$ cat src/rtl/fifo_push_adapter_pkg.sv
// Shared types and constants for the packet-aware FIFO push adapter.
// Holds the FSM encoding, skid buffer depth and statistics counter width.
package fifo_push_adapter_pkg;

  typedef enum logic [1:0] {
    IDLE = 2'd0,
    PKT  = 2'd1,
    DROP = 2'd2
  } state_t;

  localparam int SKID_DEPTH = 2;
  localparam int SKID_CW    = $clog2(SKID_DEPTH + 1);
  localparam int STATS_W    = 16;

  typedef logic [SKID_CW-1:0] skid_cnt_t;
  typedef logic [STATS_W-1:0] stat_t;

endpackage

$ cat src/rtl/fifo_push_adapter_skid_buf2.sv
// skid_buf2: 2-entry in-order buffer, head visible combinationally, 1-cycle write-to-head latency.
// A write into a full buffer is ignored unless a pop happens the same cycle; head holds when it drains.
module skid_buf2
  import fifo_push_adapter_pkg::*;
#(
  parameter int DWIDTH = 8
) (
  input  logic              wclk,
  input  logic              rstn,
  input  logic              clr,
  input  logic              wr,
  input  logic              rd,
  input  logic [DWIDTH-1:0] wdata,
  output logic [DWIDTH-1:0] head,
  output skid_cnt_t         count
);

  localparam skid_cnt_t FULL = skid_cnt_t'(SKID_DEPTH);

  logic [DWIDTH-1:0] ent0;
  logic [DWIDTH-1:0] ent1;
  logic              do_rd;
  logic              do_wr;

  assign do_rd = rd && (count != '0);
  assign do_wr = wr && ((count != FULL) || do_rd);
  assign head  = ent0;

  always_ff @(posedge wclk or negedge rstn) begin
    if (!rstn) begin
      ent0  <= '0;
      ent1  <= '0;
      count <= '0;
    end else if (clr) begin
      count <= '0;
    end else begin
      case ({do_wr, do_rd})
        2'b10: begin
          count <= count + 1'b1;
          if (count == '0) ent0 <= wdata;
          else             ent1 <= wdata;
        end
        2'b01: begin
          count <= count - 1'b1;
          // Last entry leaving: keep ent0 so the head output holds its value.
          if (count == FULL) ent0 <= ent1;
        end
        2'b11: begin
          if (count == FULL) begin
            ent0 <= ent1;
            ent1 <= wdata;
          end else begin
            ent0 <= wdata;
          end
        end
        default: ;
      endcase
    end
  end

endmodule

$ cat src/rtl/fifo_push_adapter.sv
// fifo_push_adapter: packet-aware skid stage feeding an async FIFO write port; optional stats via FIFO_PUSH_ADAPTER_STATS_EN.
// Accept-to-push latency 1 cycle; s_ready registered, drops with 2 beats buffered, held high while discarding.
module fifo_push_adapter
  import fifo_push_adapter_pkg::*;
#(
  parameter int DWIDTH    = 8,
  parameter int MAX_BEATS = 16
) (
  input  logic              wclk,
  input  logic              rstn,
  input  logic              soft_clr,
  input  logic              s_valid,
  output logic              s_ready,
  input  logic [DWIDTH-1:0] s_data,
  input  logic              s_last,
  output logic              push,
  output logic [DWIDTH-1:0] din,
  input  logic              fifo_full,
  input  logic              overflow,
  output logic              pkt_err,
  output logic              ovf_err,
  output logic              busy
`ifdef FIFO_PUSH_ADAPTER_STATS_EN
  ,
  output logic [STATS_W-1:0] pkt_cnt,
  output logic [STATS_W-1:0] drop_cnt
`endif
);

  localparam int             BW       = $clog2(MAX_BEATS + 1);
  localparam logic [BW-1:0]  LAST_IDX = BW'(MAX_BEATS);
  localparam skid_cnt_t      BUF_FULL = skid_cnt_t'(SKID_DEPTH);

  state_t            state;
  state_t            state_nxt;
  logic [BW-1:0]     beat_cnt;
  logic [BW-1:0]     beat_cnt_nxt;
  logic              accept;
  logic              buf_wr;
  logic              trunc;
  skid_cnt_t         buf_cnt;
  skid_cnt_t         buf_cnt_nxt;
  logic [DWIDTH-1:0] buf_head;

  assign accept = s_valid & s_ready;
  assign buf_wr = accept & (state != DROP) & ~soft_clr;
  assign push   = (buf_cnt != '0) & ~fifo_full;
  assign din    = buf_head;
  assign busy   = (state != IDLE) | (buf_cnt != '0);

  skid_buf2 #(
    .DWIDTH(DWIDTH)
  ) u_skid (
    .wclk  (wclk),
    .rstn  (rstn),
    .clr   (soft_clr),
    .wr    (buf_wr),
    .rd    (push),
    .wdata (s_data),
    .head  (buf_head),
    .count (buf_cnt)
  );

  always_comb begin
    buf_cnt_nxt = buf_cnt;
    if (buf_wr && !push)      buf_cnt_nxt = buf_cnt + 1'b1;
    else if (!buf_wr && push) buf_cnt_nxt = buf_cnt - 1'b1;
  end

  always_ff @(posedge wclk or negedge rstn) begin
    if (!rstn) begin
      state    <= IDLE;
      beat_cnt <= '0;
    end else begin
      state    <= state_nxt;
      beat_cnt <= beat_cnt_nxt;
    end
  end

  always_comb begin
    state_nxt    = state;
    beat_cnt_nxt = beat_cnt;
    trunc        = 1'b0;
    if (accept) begin
      case (state)
        IDLE, PKT: begin
          if (s_last) begin
            state_nxt    = IDLE;
            beat_cnt_nxt = '0;
          end else if (beat_cnt + 1'b1 == LAST_IDX) begin
            // The limit beat itself is still written; only later beats are discarded.
            state_nxt    = DROP;
            beat_cnt_nxt = LAST_IDX;
            trunc        = 1'b1;
          end else begin
            state_nxt    = PKT;
            beat_cnt_nxt = beat_cnt + 1'b1;
          end
        end
        DROP: begin
          if (s_last) begin
            state_nxt    = IDLE;
            beat_cnt_nxt = '0;
          end
        end
        default: begin
          state_nxt    = IDLE;
          beat_cnt_nxt = '0;
        end
      endcase
    end
    if (soft_clr) begin
      state_nxt    = IDLE;
      beat_cnt_nxt = '0;
      trunc        = 1'b0;
    end
  end

  always_ff @(posedge wclk or negedge rstn) begin
    if (!rstn) begin
      s_ready <= 1'b0;
      pkt_err <= 1'b0;
      ovf_err <= 1'b0;
    end else begin
      pkt_err <= trunc;
      if (soft_clr)      ovf_err <= 1'b0;
      else if (overflow) ovf_err <= 1'b1;
      if (soft_clr)               s_ready <= 1'b0;
      else if (state_nxt == DROP) s_ready <= 1'b1;
      else                        s_ready <= (buf_cnt_nxt < BUF_FULL);
    end
  end

`ifdef FIFO_PUSH_ADAPTER_STATS_EN
  logic pkt_done;
  logic drop_beat;

  assign pkt_done  = accept & s_last & ~soft_clr;
  assign drop_beat = accept & (state == DROP) & ~soft_clr;

  always_ff @(posedge wclk or negedge rstn) begin
    if (!rstn) begin
      pkt_cnt  <= '0;
      drop_cnt <= '0;
    end else if (soft_clr) begin
      pkt_cnt  <= '0;
      drop_cnt <= '0;
    end else begin
      if (pkt_done)  pkt_cnt  <= pkt_cnt + 1'b1;
      if (drop_beat) drop_cnt <= drop_cnt + 1'b1;
    end
  end
`endif

endmodule

$ cat config.mk
export PLATFORM = asap7
export DESIGN_NAME = fifo_push_adapter
export DESIGN_NICKNAME = d
export VERILOG_FILES = /design/src/rtl/fifo_push_adapter_pkg.sv /design/src/rtl/fifo_push_adapter_skid_buf2.sv /design/src/rtl/fifo_push_adapter.sv
export SDC_FILE = /design/constraint.sdc
export NUM_CORES = 1
export LEC_CHECK = 0
export BUFFER_PORTS_ARGS = -buffer_cell BUFx2_ASAP7_75t_R
export CORE_MARGIN = 3
export CORE_UTILIZATION = 58
export CORNER = WC
export DETAILED_ROUTE_END_ITERATION = 16
export PLACE_DENSITY_LB_ADDON = 0.2
export REMOVE_ABC_BUFFERS = 1
export SYNTH_ARGS = -nofsm -noshare
export SYNTH_HDL_FRONTEND = slang
export SYNTH_HIERARCHICAL = 1
export SYNTH_MINIMUM_KEEP_SIZE = 0
export SYNTH_SLANG_ARGS = --single-unit
$ cat constraint.sdc
# times in ps, capacitances in fF
create_clock -name wclk -period 614 [get_ports wclk]
set_input_delay 122.8 -clock wclk [delete_from_list [all_inputs] [get_ports wclk]]
set_output_delay 122.8 -clock wclk [all_outputs]
set_load 10 [all_outputs]
Yosys cells after proc, flatten, opt, wreduce, memory -nomap -nowiden --
Index checks and enable logic that the tools add are counted.
Word-level totals: bits in registers 28, latch bits 0, bits in writable memories 0, bits in read-only memories 0, word-level logic and storage cells 86, memories 0
Operators by class: $add $sub $neg 3, $mul 0, divide/modulo/power cells 0, magnitude comparators 1, eq/ne operators 15, shift-type cells 0, mux-type cells 32, bitwise gates (word level) 7, reductions and logical operators 20
Operator list (number):
- 2-to-1 mux 8 bit | 5
- 2-to-1 mux 5 bit | 5
- case mux 8 bit (3 select lines) | 1
- 2-to-1 mux 2 bit | 8
- case mux 8 bit (2 select lines) | 1
- equality test 2 bit, second input constant | 5
- case mux 5 bit (2 select lines) | 1
- nonzero test 2 bit | 5
- 2-to-1 mux 1 bit | 9
- case mux 2 bit (2 select lines) | 2
- AND reduction 4 bit | 2
- inequality test 2 x 1 -> 1 bit, second input constant | 3
- inequality test 2 bit, second input constant | 3
- nonzero test 3 bit | 2
- adder 5 x 1 -> 5 bit, second input constant | 1
- equality test 5 bit, second input constant | 1
- AND 1 bit | 4
- equality test 2 x 1 -> 1 bit, second input constant | 2
- logical AND 1 bit | 4
- logical NOT 2 bit | 2
- inequality test 3 bit, second input constant | 1
- adder 2 x 1 -> 2 bit, second input constant | 1
- logical NOT 1 bit | 2
- < comparator 2 bit, second input constant | 1
- other kinds (6) | 7

Depth between registers and ports, before layout --
Gate-level depths: netlist of run 1.
word-level depth 10, gate-level depth with buffers 9

Cells and area by module --
The synthesis of run 1 kept the hierarchy.
Modules (own cells, without submodules):
- skid_buf2 | instances 1, cells each 105, area an instance 15.119 µm², sequential area each 6.823 µm²
- fifo_push_adapter | instances 1, cells each 66, area an instance 9.098 µm², sequential area each 3.791 µm²

Worst setup path before layout of run 1 --
No wires, ideal clock.
path type reg-to-reg, from reg u_skid.count[0], to reg u_skid.ent0[3], in the netlist u_skid/head[3], data arrival time 453.6 ps, required time 576.7 ps, path slack 123.1 ps, cell stages (with the launch flop) 10, buffers on the path 2, clock period less this slack 490.9 ps, cells stage by stage DFFASRHQNx1 > INVx4 > OA21x2 > BUFx6f > INVx1 > AO211x2 > BUFx12f > OR2x2 > AND4x1 > AOI21x1
Between the ends: longest elaborated chain between the ends 8
RTL lines:
- start: declaration | line fifo_push_adapter_skid_buf2.sv:15 | output skid_cnt_t count
- start signal: assignment | line fifo_push_adapter_skid_buf2.sv:39 | count <= count + 1'b1;
- start signal: assignment | line fifo_push_adapter_skid_buf2.sv:44 | count <= count - 1'b1;
- nonzero test 2 bit (*) | line fifo_push_adapter.sv:47 | assign push = (buf_cnt != '0) & ~fifo_full;
- AND 1 bit (*) | line fifo_push_adapter.sv:47
- named net push | line fifo_push_adapter.sv:16 | output logic push,
- logical AND 1 bit (*) | line fifo_push_adapter_skid_buf2.sv:25 | assign do_rd = rd && (count != '0);
- logical OR 1 bit | line fifo_push_adapter_skid_buf2.sv:26 | assign do_wr = wr && ((count != FULL) || do_rd);
- logical AND 1 bit | line fifo_push_adapter_skid_buf2.sv:26
- equality test 2 x 1 -> 1 bit or equality test 2 bit (tied branches) | line fifo_push_adapter_skid_buf2.sv:37 | case ({do_wr, do_rd})
- inequality test 2 x 1 -> 1 bit (no source line) or nonzero test 3 bit (tied branches)
- AND reduction 4 bit (no source line)
- end signal: assignment | line fifo_push_adapter_skid_buf2.sv:40 | if (count == '0) ent0 <= wdata;
- end signal: assignment | line fifo_push_adapter_skid_buf2.sv:46 | if (count == FULL) ent0 <= ent1;
- end signal: assignment | line fifo_push_adapter_skid_buf2.sv:50 | ent0 <= ent1;
- end: declaration | line fifo_push_adapter_skid_buf2.sv:20 | logic [DWIDTH-1:0] ent0;
The timed path passes the listed nets; every way through them passes the cells marked *. A chain may end at the register's enable or synchronous reset.

Worst setup path after layout of run 1 --
from reg u_skid.count[0], to out push
Between the ends: longest elaborated chain between the ends 2
RTL lines (line):
- nonzero test 2 bit | fifo_push_adapter.sv:47
- AND 1 bit | fifo_push_adapter.sv:47
- end: declaration | fifo_push_adapter.sv:16
Every way passes these cells.

==> results by group, run 1 <==
Timing
  – Setup Viol. Count Final: 0
  – Setup tns final: 0 ps
  – Final Skew: 9.51 ps
  – Worst-Margin Slew: 221 ps
  – Slew Viols, Final: 0
  – Period minus WS final: 520 ps
  – Crit share post-route: 0.848
  – Rel. slew slack: 0.310
  – RSZ-0062 raised after global routing: no
  – Final Hold Viols: 0
  – Maximum clock frequency: 1920 MHz

Synth
  – Synthesized area per cell: 0.142 um2
  – Synth Warn #: 33
  – Synth area leader: DFFASRHQNx1
  – Synthesized cell area: 24.2 um2
  – Flip-flop and latch count after synthesis: 28
  – Cell variety after synth: 32
  – Synth Instances: 171
  – Top cells by area, synth: DFFASRHQNx1, AO21x1, AND4x1
  – Post-synth top area share: 0.438
  – Sequential fraction of the synthesis area: 0.438

Critical path
  – Crit path DAT: 398 ps
  – Worst Path Max Fanout: 9
  – Worst EP required: 491 ps
  – Critical path's slowest cell: DFFASRHQNx1
  – CP Cell Sequence: INVx4 > OA21x2 > BUFx2
  – Worst setup EP type: primary output
  – CP Class: flip-flop to primary output
  – Worst reg2reg path depth: 6
  – Register-to-Register Setup Slack: 105 ps
  – Worst R2R End: u_skid/ent1[3]
  – CP startpoint kind: flip-flop
  – Critical path's largest stage delay: 149 ps
  – RR Startpoint: u_skid/count[0]

Hold path
  – Hold endpoint: u_skid/ent1[7]
  – Hold Path Class: primary input to flip-flop
  – Hold Path Stages: 2
  – Hold Path Origin: s_data[7]

Clock network
  – Post-CTS Setup Bufs: 0
  – Clock transition at path regs: 77 ps
  – Clk root buf: BUFx2
  – CTS tree: built
  – Hold Buf Count CTS: 0
  – Latest clock arrival within the worst-skew pair: 78 ps
  – Number of buffers created by CTS: 3
  – CTS H-tree depth: 1
  – CTS sink count: 28
  – Clock tree buffer depth: 2
  – Post-cts sizing count: 0

GRT
  – First-pass GRT wire length: 742 um
  – All-Layer GR Usage: 0.0363
  – Grt ovf: 0
  – Vias in the first global route: 1612
  – Largest net degree at the start of global routing: 29

Pwr
  – Switching pwr: 0.0479 mW
  – Seq pwr share: 0.477
  – Sw Share: 0.410
  – Internal power: 0.0687 mW
  – Power per Cell Area: 4170 nW/um2
  – Lkg Pwr: 267 nW
  – Maximum VDD drop: 1.77 mV
  – Comb pwr share: 0.374
  – Share of total power in the clock network: 0.150

Finish
  – Final Util: 0.703
  – Area occupied by multi-input gates: 11.4 um2
  – Most common cell after layout, fill and taps aside: BUFx2
  – Final #Nets: 239
  – Ant diodes: 0
  – Commonest non-fill, non-tap cells in the layout: BUFx2, DFFASRHQNx1, TIEHIx1, INVx1, AO21x1
  – Share of layout cells above drive strength 1: 0.336
  – Storage cell area: 10.6 um2
  – Area Overhead vs Synth: 15.8%
  – # fillers: 226

Detailed routing
  – Initial drt markers: 61
  – Antenna viol nets, final: 0
  – Routed wire length: 461 um
  – Avg Vias per Cell: 6.12
  – WL per Instance: 1.71 um
  – Detailed Routing Iterations Pass 1: 2
  – # DRC: 0
  – Via Count: 1647

Die
  – Die Area: 155 um2
  – Die width: 12.5 um
  – Row count: 23
  – Die height: 12.5 um
  – # IOs: 28
  – Initial Utilization: 0.607
  – Core region area: 39.9 um2

Place
  – PortBufs: 27
  – Gp weighted congestion: 0.491
  – Post-DP HPWL: 370 um

Flow run
  – Max cap viols: 0

Run status
  – Outcome: complete, no violations
==> area by class of cell <==
class                      instances  share of cell area
clock buffer                       3             0.00780
clock inverter                     1             0.00260
inverter                          23              0.0416
multi-input combinational        112               0.405
sequential                        28               0.378
tap                               46              0.0478
tie                               28              0.0437
timing repair buffer              28              0.0728
==> synth_stat cells, drive strengths merged <==
cell,number
AO211,1
OR4,5
NAND2,12
NOR2,10
AND4,12
BUF,6
AND3,5
AOI211,2
DFFASRHQN,28
AO21,20
OAI21,4
XNOR2,1
OR3,1
OA21,11
INV,23
AO22,1
TIEHI,2
AOI21,8
OR2,9
OA211,1
AND2,9
==> layer usage <==
| layer | vias up | track usage | routed length (um) |
|---|---|---|---|
| M1 | 650 | - | - |
| M2 | 913 | 0.0694 | 159 |
| M3 | 66 | 0.0771 | 234 |
| M4 | 18 | 0.0174 | 45 |
| M5 | 0 | 0.0119 | 21 |
| M6 | 0 | 0 | 0 |
| M7 | - | 0 | 0 |
==> power by group through the flow <==
stage / combinational (mW) / clock, mW / sequential [mW]
after global placement: 0.0433 / 0 / 0.0565
after floorplan: 0.0351 / 0 / 0.0557
after CTS: 0.0441 / 0.0176 / 0.0558
after detailed placement: 0.0440 / 0 / 0.0569
after global routing: 0.0458 / 0.0188 / 0.0565
final: 0.0436 / 0.0175 / 0.0557
==> cells by family (layout without fill, tap and decap cells) <==
logic type                Yosys count  in the layout  synth area share
AOI/OAI and AO/OA                  48             48             0.212
xor gates and xnor gates            1              1           0.00662
buffers and inverters              29             55            0.0885
DFF                                28             28             0.438
other                               2             28           0.00361
and+or+nand+nor                    63             63             0.251
==> critical path: cells and delay by family (launching register included) <==
family	cells	cell delay, ps
AO/OA/AOI/OAI	1	60
flip-flops	1	149
buffers and inverters	2	106
==> worst max-delay path by stage <==
stage	endpoint	start
floorplan	u_skid/ent1[5]	u_skid/count[0]
finish	push	u_skid/count[0]
global placement	u_skid/head[0]	s_valid
CTS	push	u_skid/count[0]
global route	push	u_skid/count[0]
detailed placement	u_skid/ent1[6]	u_skid/count[0]
==> per-stage QoR <==
step	cells	instance area, um2	power, mW	hold WS [ps]	setup WS [ps]
2_1_floorplan	191	24.4	0.0907	81.1	110
3_3_place_gp	265	27.8	0.0999	84.2	120
3_5_place_dp	265	27.8	0.101	86.0	112
4_1_cts	269	28.1	0.117	61.1	93.3
5_1_grt	269	28.1	0.121	56.2	80.3
6_report	269	28.1	0.117	61.0	93.6
==> sequential cells by signal, indices dropped and copies added, names as in the netlist <==
signal	cells
ovf_err	1
pkt_err	1
beat_cnt	5
state	2
u_skid/head	8
u_skid/count	2
s_ready	1
u_skid/ent1	8
No activity file was read; power rests on OpenSTA's default activity.
==> run 2, diff against run 1 <==
--- a/config.mk
+++ b/config.mk
@@ -5,6 +5,7 @@
 export SDC_FILE = /design/constraint.sdc
 export NUM_CORES = 1
 export LEC_CHECK = 0
+export ABC_AREA = 1
 export BUFFER_PORTS_ARGS = -buffer_cell BUFx2_ASAP7_75t_R
 export CORE_MARGIN = 3
 export CORE_UTILIZATION = 58
==> constraint.sdc (replaced) <==
# times in ps, capacitances in fF
create_clock -name wclk -period 505 [get_ports wclk]
set_input_delay 101 -clock wclk [delete_from_list [all_inputs] [get_ports wclk]]
set_output_delay 101 -clock wclk [all_outputs]
set_load 10 [all_outputs]
==> run 2 against run 1 <==
Compared with the run above: clock power is 46% higher; sequential share of layout area is 8.4 points lower; register-to-register slack worse by 60 ps.
==> results by group, run 2 <==
GRT
  – Largest net degree at the start of global routing: 29 (unchanged)
  – Grt ovf: 0 (unchanged)
  – All-Layer GR Usage: 0.0398 (+0.00353)
  – Vias in the first global route: 1874 (+16%)
  – First-pass GRT wire length: 938 um (+26%)

Clock network
  – CTS H-tree depth: 1 (unchanged)
  – Clock transition at path regs: 76 ps (about the same)
  – Clk root buf: BUFx2
  – Post-cts sizing count: 0 (unchanged)
  – Clock tree buffer depth: 2 (unchanged)
  – Number of buffers created by CTS: 3 (unchanged)
  – Post-CTS Setup Bufs: 0 (unchanged)
  – CTS sink count: 28 (unchanged)
  – Hold Buf Count CTS: 0 (unchanged)
  – CTS tree: built
  – Latest clock arrival within the worst-skew pair: 76 ps (-2 ps)

Die
  – Core region area: 51.6 um2 (+29%)
  – Initial Utilization: 0.613 (+0.00597)
  – Die width: 13.4 um (+7.4%)
  – Die height: 13.4 um (+7.4%)
  – # IOs: 28 (unchanged)
  – Die Area: 179 um2 (+15%)
  – Row count: 26 (+13%)

Finish
  – Area Overhead vs Synth: 14.3%
  – # fillers: 295 (+31%)
  – Most common cell after layout, fill and taps aside: BUFx2
  – Final #Nets: 296 (+24%)
  – Share of layout cells above drive strength 1: 0.289 (-0.0470)
  – Commonest non-fill, non-tap cells in the layout: BUFx2, OAI21x1, INVx1, DFFASRHQNx1, TIEHIx1
  – Design area: 36.1 um2 (+29%)
  – Ant diodes: 0 (unchanged)
  – Final cell count without fillers: 332 (+23%)

Timing
  – Slew Viols, Final: 0 (unchanged)
  – Period minus WS final: 490 ps
  – Setup tns final: 0 ps (unchanged)
  – RSZ-0062 raised after global routing: no
  – Hold_ws: 42.6 ps (-18.4 ps)
  – Crit share post-route: 0.970
  – Worst-Margin Slew: 187 ps (-33.7 ps)
  – Maximum clock frequency: 2040 MHz
  – Final Hold Viols: 0 (unchanged)
  – Setup Viol. Count Final: 0 (unchanged)
  – Rel. slew slack: 0.415 (+0.105)
  – Final Skew: 5.87 ps (-3.64 ps)

Synth
  – Synth Warn #: 33 (unchanged)
  – Flip-flop and latch count after synthesis: 28 (unchanged)
  – Synth area leader: DFFASRHQNx1
  – Synth Instances: 221 (+29%)
  – Post-synth top area share: 0.336 (-0.102)
  – Commonest cells in the synthesized netlist: OAI21x1, INVx1, DFFASRHQNx1
  – Sequential fraction of the synthesis area: 0.336 (-0.102)
  – Ys async rst share: 1.00 (unchanged)
  – Synthesized area per cell: 0.143 um2 (+0.95%)
  – Main flop type after synthesis: DFFASRHQNx1
  – Cell variety after synth: 29 (-9.4%)
  – Synthesized cell area: 31.6 um2 (+30%)
  – Top cells by area, synth: DFFASRHQNx1, OAI21x1, NAND3x1
  – Top-count cell post-synth: OAI21x1

Hold path
  – Hold Path Class: primary input to asynchronous set/reset pin

Critical path
  – CP startpoint: u_skid/count[0]
  – CP startpoint kind: flip-flop
  – Worst Path Max Fanout: 17 (+8)
  – Crit path DAT: 389 ps (-9 ps)
  – RR Startpoint: u_skid/count[0]
  – Worst EP required: 404 ps (-87 ps)
  – CP Class: flip-flop to primary output
  – Worst setup EP type: primary output

Detailed routing
  – Initial drt markers: 12 (-80%)
  – Avg Vias per Cell: 6.30 (+2.9%)
  – # DRC: 0 (unchanged)
  – WL per Instance: 1.74 um (+1.4%)
  – Antenna viol nets, final: 0 (unchanged)
  – Via Count: 2092 (+27%)
  – Detailed Routing Iterations Pass 1: 2 (unchanged)
  – Routed wire length: 577 um (+25%)

Pwr
  – Maximum VDD drop: 1.57 mV (-11%)
  – Lkg Pwr: 305 nW (+14%)
  – Power per Cell Area: 6710 nW/um2 (+61%)

Place
  – DP Cell Count: 328 (+24%)
  – Post-DP Area: 35.7 um2 (+29%)
  – PortBufs: 27 (unchanged)
  – Post-DP HPWL: 485 um (+31%)
  – Gp weighted congestion: 0.523 (+6.6%)

Run status
  – Outcome: complete, no violations

Flow run
  – Max cap viols: 0 (unchanged)
run 2: logic make-up (layout without fill, tap and decap cells):
| family | count (synthesis) | count (layout) | synth area share |
|---|---|---|---|
| flops | 28 | 28 | 0.336 |
| xor+xnor | 2 | 2 | 0.0102 |
| simple gates | 65 | 65 | 0.245 |
| buf+inv | 46 | 79 | 0.102 |
| other cells | 2 | 28 | 0.00277 |
| compound gates | 78 | 78 | 0.305 |
run 2: power by group:
group	internal [mW]	switching, mW
registers	0.0691	0.0123
clock network	0.0101	0.0155
logic	0.0422	0.0926
total	0.121	0.120
run 2: routing by layer:
metal  vias up  wire, um  GRT usage
M7           -         0          0
M6           0         0          0
M5           0        38     0.0181
M4          27        42     0.0106
M3          99       259     0.0703
M2        1151       237     0.0952
M1         815         -          -
run 2: per-stage QoR:
step | util | power (mW) | worst slack [ps]
detailed placement | 0.693 | 0.219 | 17.8
finish | 0.700 | 0.242 | 15.4
floorplan | - | 0.195 | -84.4
global placement | 0.693 | 0.217 | 27.3
CTS | 0.700 | 0.244 | 12.1
global route | 0.700 | 0.252 | 2.46
run 2: path summary, 6_finish.rpt:
path | end | slack, ps | cells past startpoint
min in group wclk | ovf_err | 44 | 2
max in group asynchronous | beat_cnt[4] | 416 | 1
setup / recovery | push | 15 | 3
hold / removal | u_skid/head[1] | 43 | 1
setup reg to reg | u_skid/head[0] | 45 | 6
hold reg to reg | beat_cnt[3] | 88 | 1
run 2: cell type report:
class	count	area (um2)	area share
Timing Repair Buffer	36	2.64	0.0731
Sequential cell	28	10.6	0.294
Multi-Input combinational cell	145	17.7	0.490
Tie cell	28	1.22	0.0339
Tap cell	52	1.52	0.0420
Clock buffer	4	0.394	0.0109
Inverter	39	2.03	0.0561
run 2: critical path, cell delays in order, from the launching register on:
cell and delay (ps):
DFFASRHQNx1 129, INVx5 49, OA21x2 64, BUFx2 68
==> run 3, diff against run 2 <==
==> constraint.sdc (replaced) <==
# times in ps, capacitances in fF
create_clock -name wclk -period 620 [get_ports wclk]
set_input_delay 124 -clock wclk [delete_from_list [all_inputs] [get_ports wclk]]
set_output_delay 124 -clock wclk [all_outputs]
set_load 10 [all_outputs]
==> run 3 against run 2 <==
Compared with the run above: design area shrank 1.1%; via count is essentially flat; core utilization shrank 0.74 points; power shrank 19%; clock skew grew 2.4 ps; non-clock buffer count shrank 5; sequential share of layout area grew 0.31 points.
==> results by group, run 3 (synthesis results as in run 2) <==
Clock network
  – Latest clock arrival within the worst-skew pair: 79 ps (+2 ps)
  – Clock tree buffer depth: 2 (unchanged)
  – Clk root buf: BUFx2
  – CTS sink count: 28 (unchanged)
  – Clock transition at path regs: 74 ps (-2 ps)
  – Hold Buf Count CTS: 0 (unchanged)
  – Post-cts sizing count: 0 (unchanged)
  – CTS tree: built
  – Number of buffers created by CTS: 3 (unchanged)
  – Post-CTS Setup Bufs: 0 (unchanged)
  – CTS H-tree depth: 1 (unchanged)

Critical path
  – Stages on worst setup path: 3 (unchanged)
  – Worst EP required: 496 ps (+92 ps)
  – Critical path's slowest cell: DFFASRHQNx1
  – Critical path's largest stage delay: 141 ps (+11 ps)
  – Worst setup EP type: primary output
  – Worst R2R End: u_skid/count[1]
  – CP Class: flip-flop to primary output
  – Family with the most delay on the worst path: flip-flops
  – Crit path DAT: 375 ps (-14 ps)
  – Worst Path Max Fanout: 8 (-9)
  – Worst reg2reg path depth: 5 (-1)
  – CP startpoint kind: flip-flop
  – Register-to-Register Setup Slack: 134 ps (+89 ps)
  – CP Cell Sequence: INVx8 > OA21x2 > BUFx2
  – RR Startpoint: u_skid/count[1]
  – WP buf/inv: 2 (unchanged)

Pwr
  – Switching pwr: 0.0980 mW (-19%)
  – Sw Share: 0.498 (about the same)
  – Comb pwr share: 0.558 (about the same)
  – Lkg Pwr: 297 nW (-2.5%)
  – Share of total power in the clock network: 0.106 (about the same)
  – Seq pwr share: 0.336 (about the same)
  – Internal power: 0.0986 mW (-19%)
  – Power per Cell Area: 5510 nW/um2 (-18%)
  – Maximum VDD drop: 1.42 mV (-9.8%)

Hold path
  – Hold Path Class: primary input to flip-flop
  – Hold Path Origin: soft_clr
  – Hold endpoint: s_ready
  – Hold Path Stages: 2

Flow run
  – Max cap viols: 0 (unchanged)

Run status
  – Outcome: complete, no violations

Die
  – Initial Utilization: 0.613 (unchanged)
  – Row count: 26 (unchanged)
  – Die width: 13.4 um (unchanged)
  – Die Area: 179 um2 (unchanged)
  – # IOs: 28 (unchanged)
  – Core region area: 51.6 um2 (unchanged)
  – Die height: 13.4 um (unchanged)

Detailed routing
  – Via Count: 2090 (-0.096%)
  – DR WL M4: 58 um (+38%)
  – Routed wire length: 565 um (-2.1%)
  – DR WL M3: 243 um (-6.2%)
  – # DRC: 0 (unchanged)
  – Initial drt markers: 27 (+15)
  – Antenna viol nets, final: 0 (unchanged)
  – Detailed Routing Iterations Pass 1: 2 (unchanged)
  – M2 wire length: 230 um (-3.0%)
  – Avg Vias per Cell: 6.39 (+1.4%)
  – WL per Instance: 1.73 um (-0.58%)

Timing
  – Final Skew: 8.29 ps (+2.42 ps)
  – RSZ-0062 raised after global routing: no
  – Setup tns final: 0 ps (unchanged)
  – Final Hold Viols: 0 (unchanged)
  – Slew Viols, Final: 0 (unchanged)
  – Crit share post-route: 0.805
  – Setup Viol. Count Final: 0 (unchanged)
  – Period minus WS final: 499 ps
  – Worst-Margin Slew: 253 ps (+66.0 ps)
  – Maximum clock frequency: 2000 MHz
  – Rel. slew slack: 0.209 (-0.206)

GRT
  – Vias in the first global route: 1886 (+0.64%)
  – Largest net degree at the start of global routing: 29 (unchanged)
  – Grt ovf: 0 (unchanged)
  – First-pass GRT wire length: 926 um (-1.3%)
  – All-Layer GR Usage: 0.0392 (-0.000600)

Finish
  – Commonest non-fill, non-tap cells in the layout: OAI21x1, BUFx2, INVx1, DFFASRHQNx1, TIEHIx1
  – # fillers: 312 (+5.8%)
  – Share of layout cells above drive strength 1: 0.276 (-0.0129)
  – Ant diodes: 0 (unchanged)
  – Area Overhead vs Synth: 13.1%
  – Final Util: 0.693 (-0.00735)
  – Final #Nets: 291 (-1.7%)

Place
  – Gp weighted congestion: 0.538 (+2.8%)
  – PortBufs: 27 (unchanged)
  – Post-DP HPWL: 465 um (-4.0%)
-- run 3: changes by cell type in the layout (fill, tap and decap cells not counted) --
| cell | before | now |
|---|---|---|
| BUFx3 | 1 | 0 |
| BUFx2 | 38 | 34 |
-- run 3: worst max path at each step --
stage,from,end,slack (ps)
6_report,u_skid/count[1],push,121
5_1_grt,u_skid/count[1],push,108
4_1_cts,u_skid/count[1],push,119
3_5_place_dp,soft_clr,u_skid/head[1],65
3_3_place_gp,soft_clr,u_skid/head[4],68
2_1_floorplan,u_skid/count[1],u_skid/head[0],31
-- run 3: layer usage --
metal	GRT usage	vias to the layer above	share of wire
M6	0	0	0
M2	0.0977	1138	0.41
M7	0	-	0
M3	0.0668	117	0.43
M5	0.0166	2	0.057
M1	-	805	-
M4	0.0106	28	0.10
-- run 3: power groups by stage --
| stage | clock network (mW) | logic (mW) | registers [mW] |
|---|---|---|---|
| after global routing | 0.0219 | 0.116 | 0.0673 |
| final | 0.0209 | 0.110 | 0.0662 |
| after global placement | 0 | 0.110 | 0.0670 |
| after floorplan | 0 | 0.0900 | 0.0685 |
| after detailed placement | 0 | 0.111 | 0.0675 |
| after CTS | 0.0212 | 0.111 | 0.0662 |
-- run 3: cell type report --
type	instances	area [um2]	share of cell area
multi-input cells	145	17.7	0.495
repair buffers	31	2.26	0.0633
clock buffers	4	0.394	0.0110
flip-flops and latches	28	10.6	0.297
tie cells	28	1.22	0.0343
well taps	52	1.52	0.0424
inverters	39	2.03	0.0567
-- run 3: per-stage QoR --
stage | hold slack [ps] | std cells | power [mW] | instance area [um2] | setup slack, ps
detailed placement | 88.1 | 323 | 0.178 | 35.3 | 65.2
global route | 57.4 | 327 | 0.205 | 35.7 | 108
finish | 58.4 | 327 | 0.197 | 35.7 | 121
floorplan | 82.4 | 240 | 0.159 | 31.6 | 30.6
CTS | 58.3 | 327 | 0.198 | 35.7 | 119
global placement | 85.8 | 323 | 0.177 | 35.3 | 68.1
